File: config.mk
export PLATFORM = asap7
export DESIGN_NAME = cla_pipe_adder
export DESIGN_NICKNAME = d
export VERILOG_FILES = /design/src/rtl/cla_pkg.sv /design/src/rtl/cla_4b_gp.sv /design/src/rtl/cla_pipe_adder.sv
export SDC_FILE = /design/constraint.sdc
export NUM_CORES = 1
export LEC_CHECK = 0
export BUFFER_PORTS_ARGS = -buffer_cell BUFx2_ASAP7_75t_R
export CORE_MARGIN = 1
export CORE_UTILIZATION = 50
export CORNER = TC
export CTS_BUF_LIST = BUFx4_ASAP7_75t_R
export DETAILED_ROUTE_END_ITERATION = 12
export GPL_ROUTABILITY_DRIVEN = 1
export PLACE_DENSITY = 0.72
export SLEW_MARGIN = 20
export SYNTH_ARGS = -nofsm -noshare
export SYNTH_HDL_FRONTEND = slang
export SYNTH_SLANG_ARGS = --single-unit
export TNS_END_PERCENT = 30
File: constraint.sdc
# times in ps, capacitances in fF
create_clock -name clk -period 350 [get_ports clk]
set_clock_uncertainty 5 [all_clocks]
set_input_delay 0 -clock clk [delete_from_list [all_inputs] [get_ports clk]]
set_output_delay 0 -clock clk [all_outputs]
set_load 1 [all_outputs]
File: src/rtl/cla_pkg.sv
// Shared constants and types for the pipelined carry-lookahead adder.
package cla_pkg;

  localparam int GROUP_W = 4;

  // Group-level generate/propagate pair fed to the second-level lookahead.
  typedef struct packed {
    logic g;
    logic p;
  } gp_t;

  // Number of pipeline stages (and the latency) for a given configuration.
  function automatic int calc_stages(input int width, input int grp_per_stage);
    return width / (GROUP_W * grp_per_stage);
  endfunction

endpackage

File: src/rtl/cla_4b_gp.sv
// Combinational 4-bit carry-lookahead group: sum bits plus group G/P.
module cla_4b_gp
  import cla_pkg::*;
(
  input  logic [GROUP_W-1:0] a,
  input  logic [GROUP_W-1:0] b,
  input  logic               cin,
  output logic [GROUP_W-1:0] s,
  output logic               g,
  output logic               p
);

  logic [GROUP_W-1:0] gb;
  logic [GROUP_W-1:0] pb;
  logic [GROUP_W-1:0] c;

  assign gb = a & b;
  assign pb = a ^ b;

  // Flattened lookahead carries into each bit of the group.
  assign c[0] = cin;
  assign c[1] = gb[0] | (pb[0] & cin);
  assign c[2] = gb[1] | (pb[1] & gb[0]) | (pb[1] & pb[0] & cin);
  assign c[3] = gb[2] | (pb[2] & gb[1]) | (pb[2] & pb[1] & gb[0])
              | (pb[2] & pb[1] & pb[0] & cin);

  assign s = pb ^ c;
  assign g = gb[3] | (pb[3] & gb[2]) | (pb[3] & pb[2] & gb[1])
           | (pb[3] & pb[2] & pb[1] & gb[0]);
  assign p = &pb;

endmodule

File: src/rtl/cla_pipe_adder.sv
// Pipelined carry-lookahead adder/subtractor. Each stage resolves
// GRP_PER_STAGE 4-bit groups and registers the inter-stage carry; the
// finished sum bits overwrite the consumed operand-A bits in place.
module cla_pipe_adder
  import cla_pkg::*;
#(
  parameter int WIDTH         = 16,
  parameter int GRP_PER_STAGE = 2
) (
  input  logic             clk,
  input  logic             rst,
  input  logic             in_valid,
  output logic             in_ready,
  input  logic [WIDTH-1:0] a,
  input  logic [WIDTH-1:0] b,
  input  logic             c_in,
  input  logic             sub,
  output logic             out_valid,
  input  logic             out_ready,
  output logic [WIDTH-1:0] sum,
  output logic             c_out,
  output logic             ovf
);

  localparam int STAGES = calc_stages(WIDTH, GRP_PER_STAGE);
  localparam int NGRP   = WIDTH / GROUP_W;
  localparam int SW     = GROUP_W * GRP_PER_STAGE;

  if ((WIDTH % GROUP_W) != 0 || WIDTH < 4 || WIDTH > 64 || GRP_PER_STAGE < 1
      || (NGRP % GRP_PER_STAGE) != 0) begin : g_bad_param
    $fatal(1, "cla_pipe_adder: illegal WIDTH/GRP_PER_STAGE combination");
  end

  // Carry out of the first n groups of a stage, in sum-of-products form.
  function automatic logic la_carry(input gp_t [GRP_PER_STAGE-1:0] grp,
                                    input logic cin, input int n);
    logic c;
    logic pp;
    c  = 1'b0;
    pp = 1'b1;
    for (int i = GRP_PER_STAGE - 1; i >= 0; i--) begin
      if (i < n) begin
        c  = c | (grp[i].g & pp);
        pp = pp & grp[i].p;
      end
    end
    return c | (pp & cin);
  endfunction

  // Overflow: carry into the MSB (recovered from a^b^s) XOR carry out.
  function automatic logic ovf_of(input logic a_msb, input logic b_msb,
                                  input logic s_msb, input logic cout);
    return (a_msb ^ b_msb ^ s_msb) ^ cout;
  endfunction

  logic                    en;
  logic [STAGES-1:0]       vld_p;
  logic [WIDTH-1:0]        w_p   [STAGES];
  logic [WIDTH-1:0]        b_p   [STAGES];
  logic [STAGES-1:0]       cy_p;
  logic [WIDTH-1:0]        s_all;
  gp_t  [NGRP-1:0]         gp;
  logic [NGRP-1:0]         gcin;
  logic [STAGES-1:0]       scout;
  logic [WIDTH-1:0]        stg_res [STAGES];

  assign en       = !out_valid || out_ready;
  assign in_ready = en;

  for (genvar g = 0; g < NGRP; g++) begin : g_grp
    localparam int K = g / GRP_PER_STAGE;
    cla_4b_gp u_grp (
      .a   (w_p[K][g*GROUP_W +: GROUP_W]),
      .b   (b_p[K][g*GROUP_W +: GROUP_W]),
      .cin (gcin[g]),
      .s   (s_all[g*GROUP_W +: GROUP_W]),
      .g   (gp[g].g),
      .p   (gp[g].p)
    );
  end

  // Second-level lookahead: group carry-ins and stage carry-out per stage.
  always_comb begin
    gcin  = '0;
    scout = '0;
    for (int k = 0; k < STAGES; k++) begin
      for (int j = 0; j < GRP_PER_STAGE; j++) begin
        gcin[k*GRP_PER_STAGE + j] =
          la_carry(gp[k*GRP_PER_STAGE +: GRP_PER_STAGE], cy_p[k], j);
      end
      scout[k] = la_carry(gp[k*GRP_PER_STAGE +: GRP_PER_STAGE], cy_p[k],
                          GRP_PER_STAGE);
    end
  end

  // Merge each stage's freshly computed sum bits into its working word.
  always_comb begin
    for (int k = 0; k < STAGES; k++) begin
      stg_res[k]             = w_p[k];
      stg_res[k][k*SW +: SW] = s_all[k*SW +: SW];
    end
  end

  // ---- stage boundary: control and output registers (reset) ----
  always_ff @(posedge clk or posedge rst) begin
    if (rst) begin
      vld_p     <= '0;
      out_valid <= 1'b0;
      sum       <= '0;
      c_out     <= 1'b0;
      ovf       <= 1'b0;
    end else if (en) begin
      vld_p[0] <= in_valid;
      for (int k = 1; k < STAGES; k++) vld_p[k] <= vld_p[k-1];
      out_valid <= vld_p[STAGES-1];
      sum       <= stg_res[STAGES-1];
      c_out     <= scout[STAGES-1];
      ovf       <= ovf_of(w_p[STAGES-1][WIDTH-1], b_p[STAGES-1][WIDTH-1],
                          s_all[WIDTH-1], scout[STAGES-1]);
    end
  end

  // ---- stage boundary: operand/partial-sum registers (no reset) ----
  always_ff @(posedge clk) begin
    if (en) begin
      w_p[0]  <= a;
      b_p[0]  <= sub ? ~b : b;
      cy_p[0] <= sub | c_in;
      for (int k = 1; k < STAGES; k++) begin
        w_p[k]  <= stg_res[k-1];
        b_p[k]  <= b_p[k-1];
        cy_p[k] <= scout[k-1];
      end
    end
  end

endmodule

# After elaboration in Yosys (flattened, before gate mapping)
# Memory sizes are Yosys's and may differ from the RTL's.
# Index checks and enable logic that the tools add are counted.
# classes
n_mux,3
bitwise_logic,123
n_reduce_logical,6
# ops
op,n
$and 1x1->1,64
$or 1x1->1,43
$xor 4x4->4,8
$and 4x4->4,4
$mux 16,1
$not 16->16,1
$reduce_and 4->1,4
$xor 1x1->1,3
$mux 1,2
$logic_not 1->1,1
$logic_or 1x1->1,1
# word_totals
output_inout_bits,20
ram_bits,64
regBits,23
word_cells,140
n_memories,2
in_bits,38
# mem_list
memory,depth,word_bits,read_ports,rd_clocked_by_memory_dff,wr,line,source
b_p,2,16,2,0,2,cla_pipe_adder.sv:59,logic [WIDTH-1:0] b_p [STAGES];
w_p,2,16,2,0,2,cla_pipe_adder.sv:58,logic [WIDTH-1:0] w_p [STAGES];

# Longest topological paths before layout
# Gate-level depths: netlist of run 1.
# logic_depth
word_depth,11
depth_mapped,8
depth_no_buf,8

# By module
# A second synthesis of run 1 with hierarchy kept.
# unflattened
hier_cells,432
area_unflattened_um2,59.355
# by_module_without_submodules
mod,instances,seq_area_each_um2,area_each_um2,cells_each
cla_pipe_adder,1,24.873,47.983,336
cla_4b_gp,4,0.000,2.843,24

# Worst setup path before layout of run 1
# No wires, ideal clock.
# synth_path
path_kind,register to register
from,register cy_p[1]
to,register sum[11]
t_required_ps,325.9
path_slack_ps,64.5
path_buffers,0
arrival_time_ps,261.4
stages_incl_launch_ff,9
synth_period_minus_slack_ps,285.5
setup_ps,19.1
cell_sequence,DFFHQNx1 -> INVx1 -> FAx1 -> INVx1 -> FAx1 -> FAx1 -> XNOR2x2 -> XNOR2x2 -> AO21x1
# synth_via
elab_chain_len,3
# synth_lines
element,line,source
"start, declared",cla_pipe_adder.sv:60,logic [STAGES-1:0] cy_p;
"start signal, assigned by index",cla_pipe_adder.sv:132,cy_p[k] <= scout[k-1];
$and 1x1->1,cla_4b_gp.sv:25,| (pb[2] & pb[1] & pb[0] & cin);
$or 1x1->1,cla_4b_gp.sv:25,
$xor 4x4->4,cla_4b_gp.sv:27,assign s = pb ^ c;
"end signal, assigned",cla_pipe_adder.sv:116,sum <= stg_res[STAGES-1];
"end, declared",cla_pipe_adder.sv:20,"output logic [WIDTH-1:0] sum,"
# Every way passes these cells.
# A chain may end at the register's enable or synchronous reset.

# Final worst setup path of run 1
# Ends and elaborated chain as after synthesis.

==> results of run 1 <==
## cell usage in the layout, fill, tap and decap left out, types with 3 or more instances in the layout
cell	n
AO21x1	47
AOI21x1	14
DFFASRHQNx1	21
NOR2x1	39
XOR2x2	19
OR3x1	4
INVx1	33
XNOR2x2	12
NAND2x1	28
BUFx3	6
OR2x2	3
DFFHQNx1	58
OA22x2	5
MAJx2	4
TIEHIx1	21
OA31x2	5
OA21x2	21
BUFx2	153
FAx1	7
AND2x2	18
OA211x2	4
BUFx4	11
INVx2	3
## power groups by stage
stage / Sequential, mW / Clock [mW] / Combinational (mW)
after floorplan: 0.504 / 0 / 0.423
after global routing: 0.510 / 0.160 / 0.545
after global placement: 0.512 / 0 / 0.487
after CTS: 0.503 / 0.152 / 0.519
after detailed placement: 0.513 / 0 / 0.492
final: 0.502 / 0.150 / 0.517
## cell type report
type | instances | area, um^2 | area share, %
Timing Repair Buffer | 160 | 11.8 | 16.8
Tap cell | 76 | 2.22 | 3.16
Clock buffer | 11 | 1.12 | 1.60
Sequential cell | 79 | 24.9 | 35.4
Clock inverter | 5 | 0.321 | 0.457
Inverter | 34 | 1.53 | 2.18
Multi-Input combinational cell | 245 | 27.4 | 39.0
Tie cell | 21 | 0.919 | 1.31
## routing by layer
metal	vias up	routed length [um]	GRT usage, %
M7	-	0	0
M6	0	0	0
M5	0	43	3.47
M4	40	55	2.34
M3	120	414	13.9
M2	1950	376	16.8
M1	1529	-	-
## registers in the layout, summed over array words and instances, names as in the netlist
signal and count:
cy_p 2, out_valid 1, vld_p 2, b_p 24, w_p 32, sum 16, c_out 1, ovf 1
## worst max path at each step
stage                                 start                  end  cells past startpoint
after detailed placement  cy_p[1]$_DFFE_PP_  sum[11]$_DFFE_PP0P_                      8
after global placement    cy_p[1]$_DFFE_PP_  sum[11]$_DFFE_PP0P_                      8
after global routing      cy_p[1]$_DFFE_PP_  sum[11]$_DFFE_PP0P_                      8
final                     cy_p[1]$_DFFE_PP_  sum[11]$_DFFE_PP0P_                      8
after CTS                 cy_p[1]$_DFFE_PP_  sum[11]$_DFFE_PP0P_                      8
after floorplan           cy_p[1]$_DFFE_PP_  sum[11]$_DFFE_PP0P_                      8
## logic make-up (layout without fill, tap and decap cells)
kind of cell | after synthesis | count (layout) | share of synthesized area (%)
adder cells (fa/ha/maj) | 11 | 11 | 3.54
flip-flops | 79 | 79 | 45.1
AND/OR/NAND/NOR | 99 | 99 | 16.0
buffers and inverters | 53 | 210 | 5.20
XOR/XNOR | 33 | 33 | 9.64
other | 1 | 21 | 0.0793
AO/OA/AOI/OAI | 102 | 102 | 20.4
## through the flow
step	util (%)	setup WS, ps	instances	cell area (um^2)
6_report	65.3	50.2	631	70.2
3_5_place_dp	57.5	55.7	519	61.8
3_3_place_gp	57.5	59.9	519	61.8
2_1_floorplan	-	64.5	398	56.1
5_1_grt	65.3	40.4	631	70.2
4_1_cts	65.1	50.3	628	70.0
## critical path: stages, from the launching register on
cell	delay [ps]
DFFHQNx1	60
INVx1	24
FAx1	23
INVx1	19
FAx1	30
FAx1	34
XNOR2x2	41
XNOR2x2	28
AO21x1	18
==> flow_summary.toml, run 1 <==
[outcome]
status = "completed"

[placement]
routabilityCongestion = 0.560
hpwl_um = 584
portBuffers = 57

[sta]
finalSetupViolCount = 0
fin_setup_tns_ps = 0
timing.final.max_slew_violations = 0
fin_crit_ps = 300
fin_hold_ws_ps = 3.73
rsz0062_at_grt = "no"
final-hold-violation-count = 0
worst_pin_slew_ps = 185
fmax_ghz = 3.34
fin_crit_sh_pct = 85.7
max_slew_margin_pct = 42.1

[final_layout]
area_growth_pct = 27.2
nets = 595
final_layout_size_suffix_gt1_share_pct = 49.0
n_fill_cell = 522
num_antenna_cells = 0

[cts]
clock_latency_ps = 63
cts_resized = 0
h-tree-depth = 3
cts_root_buf = "BUFx4"
post-cts-setup-buffers = 0
cts_tree = "done"
clkTransAtPathRegs_ps = 25
cts_inserted_buffers = 9
cts_hold_buf = 93
cts.sinks = 79
cts.path.max_buffers = 2

[pwr]
p_int_mw = 0.778
switching_share_pct = 33.5
clkPwrFrac_pct = 12.9
pwr-share-seq_pct = 42.9
power_mw = 1.17
p_leak_nw = 50.7
ir_drop_mv = 6.67
powerDensity_nw_per_um2 = 16700
p_sw_mw = 0.392
p_comb_share_pct = 44.2

[drt]
via_count = 3639
drc_errors = 0
wire_per_inst_um = 1.41
dr.pass1.iters = 2
drt-initial-drc-count = 97
viasPerCell = 5.77
antenna_left = 0
wl_um = 889

[synth]
synth_warnings = 1
synth_ff_type = "DFFHQNx1"
synthCells = 378
synth_top_cell_by_area = "DFFHQNx1"
synth.most_common_cell = "DFFHQNx1"
synth_top_cell_area_share_pct = 30.6
synthArstFlopShare_pct = 26.6
synth.distinct_cells = 30
ys_ff_latch = 79
synth.area.top_cells = "DFFHQNx1 (31%), DFFASRHQNx1 (14%), AO21x1 (7.5%), NOR2x1 (6.2%), XOR2x2 (5.5%)"
ys_top_cells_by_count = "DFFHQNx1 (58), AO21x1 (47), NOR2x1 (39)"
syn_area_um2 = 55.2
avgSynthCellArea_um2 = 0.146
ys_seq_area_share_pct = 45.1

[floorplan]
core_area_um2 = 107
die_area_um2 = 156
ioPinCount = 58
die_w_um = 12.5
num_rows = 38
initial_core_util_pct = 51.3
die_height_um = 12.5

[global_routing]
grt_max_degree = 47
grt_pass1_wl_um = 1490
grt-ovfl-total = 0
track_usage_pct = 7.40
grt_pass1_vias = 3472

[worst_setup_path]
r2r-end = "sum[11]$_DFFE_PP0P_"
worstSetupPathType = "reg -> reg"
rrSetupSlack_ps = 50
cp_max_fo = 3
r2r_cells = 8
critPathCaptureType = "register"
rr_startpoint = "cy_p[1]$_DFFE_PP_"
critPathLaunchType = "register"
cp.arrival_ps = 342
required_ps = 392

[min_path]
holdPathStages = 5
hold_path_end = "w_p[0][15]$_DFFE_PP_"
hold_path.class = "in -> reg"
hp-start = "a[15]"

[job]
maxCapViolations = 0
No activity file was read; power rests on OpenSTA's default activity.
==> run 2: changes to the inputs <==
--- a/config.mk
+++ b/config.mk
@@ -6,13 +6,15 @@
 export NUM_CORES = 1
 export LEC_CHECK = 0
 export BUFFER_PORTS_ARGS = -buffer_cell BUFx2_ASAP7_75t_R
+export CELL_PAD_IN_SITES_DETAIL_PLACEMENT = 0
+export CELL_PAD_IN_SITES_GLOBAL_PLACEMENT = 1
 export CORE_MARGIN = 1
-export CORE_UTILIZATION = 50
+export CORE_UTILIZATION = 48
 export CORNER = TC
 export CTS_BUF_LIST = BUFx4_ASAP7_75t_R
 export DETAILED_ROUTE_END_ITERATION = 12
 export GPL_ROUTABILITY_DRIVEN = 1
-export PLACE_DENSITY = 0.72
+export PLACE_DENSITY = 0.83
 export SLEW_MARGIN = 20
 export SYNTH_ARGS = -nofsm -noshare
 export SYNTH_HDL_FRONTEND = slang
==> run 2 against run 1 <==
Via count increased by 0.44%. Final area up 0.91%. Wire length up 1.2%. First-iteration DRC count decreased by 8.2%. Sequential power hardly changed. Non-clock buffer count rose by 7. Utilization decreased by 2.4 points. Fmax about the same. Setup slack about the same.
==> flow_summary.toml, run 2 (synthesis gave the netlist of run 1 again) <==
[outcome]
status = "completed"

[worst_setup_path]
r2r_cells = 8
required_ps = 345
worstSetupPathType = "reg -> out"
critPathLaunchType = "register"
critPathCaptureType = "output port"
cp.arrival_ps = 295
r2r-end = "sum[11]$_DFFE_PP0P_"
rr_startpoint = "cy_p[1]$_DFFE_PP_"
rrSetupSlack_ps = 51
cp_max_fo = 48

[placement]
hpwl_um = 598
routabilityCongestion = 0.551
post-place-ws_ps = 56.3
dpl-instance-area_um2 = 61.8
placed_cells = 520
portBuffers = 57

[sta]
worst_pin_slew_ps = 172
finalSetupViolCount = 0
max_slew_margin_pct = 46.4
fin_crit_sh_pct = 85.7
rsz0062_at_grt = "no"
timing.final.max_slew_violations = 0
final-hold-violation-count = 0
setup_ws_ps = 50.2
fin_crit_ps = 300
fmax_ghz = 3.34
fin_hold_ws_ps = 2.03
fin_setup_tns_ps = 0

[drt]
viasPerCell = 5.71
drc_errors = 0
drt-initial-drc-count = 89
via_count = 3655
wl_um = 900
antenna_left = 0
wire_per_inst_um = 1.41
dr.pass1.iters = 4

[pwr]
p_leak_nw = 51.3
power_mw = 1.18
powerDensity_nw_per_um2 = 16600
ir_drop_mv = 7.20

[global_routing]
grt_pass1_wl_um = 1560
grt-ovfl-total = 0
grt_pass1_vias = 3606
track_usage_pct = 7.27
grt_max_degree = 49

[final_layout]
reg_top3 = "w_p (32), b_p (24), sum (16)"
final_layout_size_suffix_gt1_share_pct = 49.6
area_growth_pct = 28.4
stdcell_area_um2 = 70.8
layout_commonest_cell = "BUFx2"
finalNonFillerCells = 640
final_cell_mix = "BUFx2 (161), DFFHQNx1 (58), AO21x1 (47)"
largest_reg_flops = 32
top_register = "w_p"
fin_util_pct = 62.9
nets = 602
num_antenna_cells = 0

[floorplan]
core_area_um2 = 113
initial_core_util_pct = 49.0
ioPinCount = 58
die_w_um = 12.7
die_height_um = 12.7
num_rows = 39
die_area_um2 = 162

[min_path]
hold_path.class = "in -> async"

[job]
maxCapViolations = 0

[cts]
cts_tree = "done"
cts.path.max_buffers = 2
cts_root_buf = "BUFx4"
cts_inserted_buffers = 9
clkTransAtPathRegs_ps = 25
clock_latency_ps = 64
cts.sinks = 79
h-tree-depth = 3
## run 2: final cells by class
class | count | area, um^2
Sequential cell | 79 | 24.9
Timing Repair Buffer | 167 | 12.4
Fill cell | 586 | 41.7
Tie cell | 21 | 0.919
Tap cell | 78 | 2.27
Multi-Input combinational cell | 245 | 27.4
Clock inverter | 6 | 0.452
Clock buffer | 10 | 1.02
Inverter | 34 | 1.53
## run 2: timing repair
item | in CTS | in global routing
hold buffers | 103 | 1
gates resized for setup | 0 | 0
setup buffers | 0 | 0
endpoints found under the hold margin | 59 | 1
## run 2: report_power, final
part | switching (mW) | internal [mW]
clock | 0.0947 | 0.0584
sequential | 0.0829 | 0.420
combinational | 0.222 | 0.299
total | 0.399 | 0.777
## run 2: layer usage
layer	up-vias	wire [um]	track usage, %
M1	1544	-	-
M2	1955	388	17.2
M3	115	421	13.4
M4	41	56	2.34
M5	0	34	3.08
M6	0	0	0
M7	-	0	0
## run 2: worst max path at each step
stage,startpoint,end,slack [ps],cells after the start
2_1_floorplan,cy_p[1]$_DFFE_PP_,sum[11]$_DFFE_PP0P_,64,8
3_3_place_gp,cy_p[1]$_DFFE_PP_,sum[11]$_DFFE_PP0P_,60,8
3_5_place_dp,cy_p[1]$_DFFE_PP_,sum[11]$_DFFE_PP0P_,56,8
4_1_cts,cy_p[1]$_DFFE_PP_,sum[11]$_DFFE_PP0P_,51,8
5_1_grt,out_valid$_DFFE_PP0P_,in_ready,38,4
6_report,out_valid$_DFFE_PP0P_,in_ready,50,4
## run 2: critical path, stage by stage, from the launching register on
cell	delay [ps]
DFFASRHQNx1	70
NOR2x1	28
INVx4	52
BUFx6f	46
BUFx2	28
==> run 3: changes to the inputs <==
==> constraint.sdc (replaced) <==
# times in ps, capacitances in fF
create_clock -name clk -period 325 [get_ports clk]
set_clock_uncertainty 5 [all_clocks]
set_input_delay 0 -clock clk [delete_from_list [all_inputs] [get_ports clk]]
set_output_delay 0 -clock clk [all_outputs]
set_load 1 [all_outputs]
==> run 3 against run 2 <==
First-iteration DRC count up 2.2%. Critical path type is now reg -> reg. Utilization barely moved. Largest power group unchanged. Highest routed layer unchanged. Total power is 7.4% higher. Flip-flop and latch count is the same. Sequential power is 7.6% higher. Hold slack worse by 0.41 ps. Global-route usage decreased by 0.21 points. Count of clock-buffer cells in the layout stayed put. Cell count decreased by 0.31%.
==> flow_summary.toml, run 3 (synthesis gave the netlist of run 1 again) <==
[outcome]
status = "completed"

[sta]
final-hold-violation-count = 0
fin_crit_ps = 301
fin_crit_sh_pct = 92.6
max_slew_margin_pct = 46.0
worst_pin_slew_ps = 173
rsz0062_at_grt = "no"
fmax_ghz = 3.32
fin_setup_tns_ps = 0
finalSetupViolCount = 0
timing.final.max_slew_violations = 0

[drt]
antenna_left = 0
m3_length_um = 405
dr.pass1.iters = 3
viasPerCell = 5.67
drc_errors = 0
wl_um = 871
m2_length_um = 373
drt-initial-drc-count = 91
m4WireLength_um = 59
via_count = 3615
wire_per_inst_um = 1.37

[pwr]
power_mw = 1.26
ir_drop_mv = 7.06
powerDensity_nw_per_um2 = 17800
p_leak_nw = 51.5

[floorplan]
die_area_um2 = 162
die_w_um = 12.7
num_rows = 39
ioPinCount = 58
die_height_um = 12.7
core_area_um2 = 113
initial_core_util_pct = 49.0

[cts]
cts_tree = "done"
cts.path.max_buffers = 2
post-cts-setup-buffers = 0
cts_resized = 0
h-tree-depth = 3
cts_hold_buf = 103
cts_root_buf = "BUFx4"
cts.sinks = 79
clkTransAtPathRegs_ps = 26
clock_latency_ps = 64
cts_inserted_buffers = 9

[final_layout]
regArea_um2 = 24.9
reg_top3 = "w_p (32), b_p (24), sum (16)"
final_cell_mix = "BUFx2 (160), DFFHQNx1 (58), AO21x1 (47)"
multiInputGateArea_um2 = 27.4
finalNonFillerCells = 638
largest_reg_flops = 32
layout_commonest_cell = "BUFx2"
area_growth_pct = 28.4
nets = 600
num_antenna_cells = 0
final_layout_size_suffix_gt1_share_pct = 49.5
n_fill_cell = 618
top_register = "w_p"

[placement]
routabilityCongestion = 0.551
portBuffers = 57
hpwl_um = 585
placed_cells = 519

[global_routing]
grt_max_degree = 38
gr-usage-m3_pct = 13.1
gr-usage-m2_pct = 16.5
gr-max-usage-layer = "M2"
grt_pass1_vias = 3531
track_usage_pct = 7.07
grt_pass1_wl_um = 1520
grt-ovfl-total = 0
grt_util_m4_pct = 2.49

[min_path]
hold_path.class = "in -> async"

[worst_setup_path]
cp.arrival_ps = 342
cp_num_buf_inv = 2
required_ps = 366
cp_common_cell = "FAx1"
cpLargestDelayFamily = "adder cells"
rr_startpoint = "cy_p[1]$_DFFE_PP_"
cp_max_fo = 3
critPathCaptureType = "register"
cp_slowest_cell = "DFFHQNx1"
path_cells = "INVx1, FAx1, INVx1, FAx1, FAx1, XNOR2x2, XNOR2x2, AO21x1"
crit_start = "cy_p[1]$_DFFE_PP_"
critPathLaunchType = "register"
slowest_delay_ps = 61
worstSetupPathType = "reg -> reg"

[job]
maxCapViolations = 0
[run 3: tightest hold or removal path, delay by kind of cell]
kind	cells	cell delay, ps
buffers and inverters	4	114
[run 3: per-layer routing]
layer / part of all wire [%] / vias up
M1: - / 1539
M2: 43 / 1901
M3: 46 / 136
M4: 6.8 / 39
M5: 3.8 / 0
M6: 0 / 0
M7: 0 / -
[run 3: power by group]
group / internal, mW / switching, mW / total [mW]
Combinational: 0.322 / 0.237 / 0.560
Sequential: 0.452 / 0.0885 / 0.541
Clock: 0.0627 / 0.100 / 0.163
Total: 0.837 / 0.426 / 1.26
[run 3: worst paths after layout]
kind / cells past startpoint / slack (ps) / to
max: 8 / 24 / sum[11]$_DFFE_PP0P_
min: 4 / 2 / sum[6]$_DFFE_PP0P_
max reg2reg: 8 / 24 / sum[11]$_DFFE_PP0P_
min reg2reg: 1 / 47 / w_p[0][26]$_DFFE_PP_
max in group asynchronous: 4 / 277 / sum[14]$_DFFE_PP0P_
min in group clk: 5 / 3 / b_p[0][14]$_DFFE_PP_
[run 3: through the flow]
step           utilization, %  setup WS (ps)  instance area [um^2]  hold slack (ps)
3_3_place_gp             55.0           34.3                  61.9             19.8
5_1_grt                  62.9           11.6                  70.9            0.127
4_1_cts                  62.9           21.6                  70.9            0.109
2_1_floorplan               -           39.5                  56.1             2.90
6_report                 62.9           23.9                  70.9             1.62
3_5_place_dp             55.0           29.3                  61.9             20.0
[run 3: area by class of cell]
class,instances,area share (%)
clock inverters,6,0.638
tie cells,21,1.30
repair buffers,165,17.5
multi-input cells,245,38.7
flip-flops and latches,79,35.1
inverters,34,2.16
well taps,78,3.21
clock buffers,10,1.44
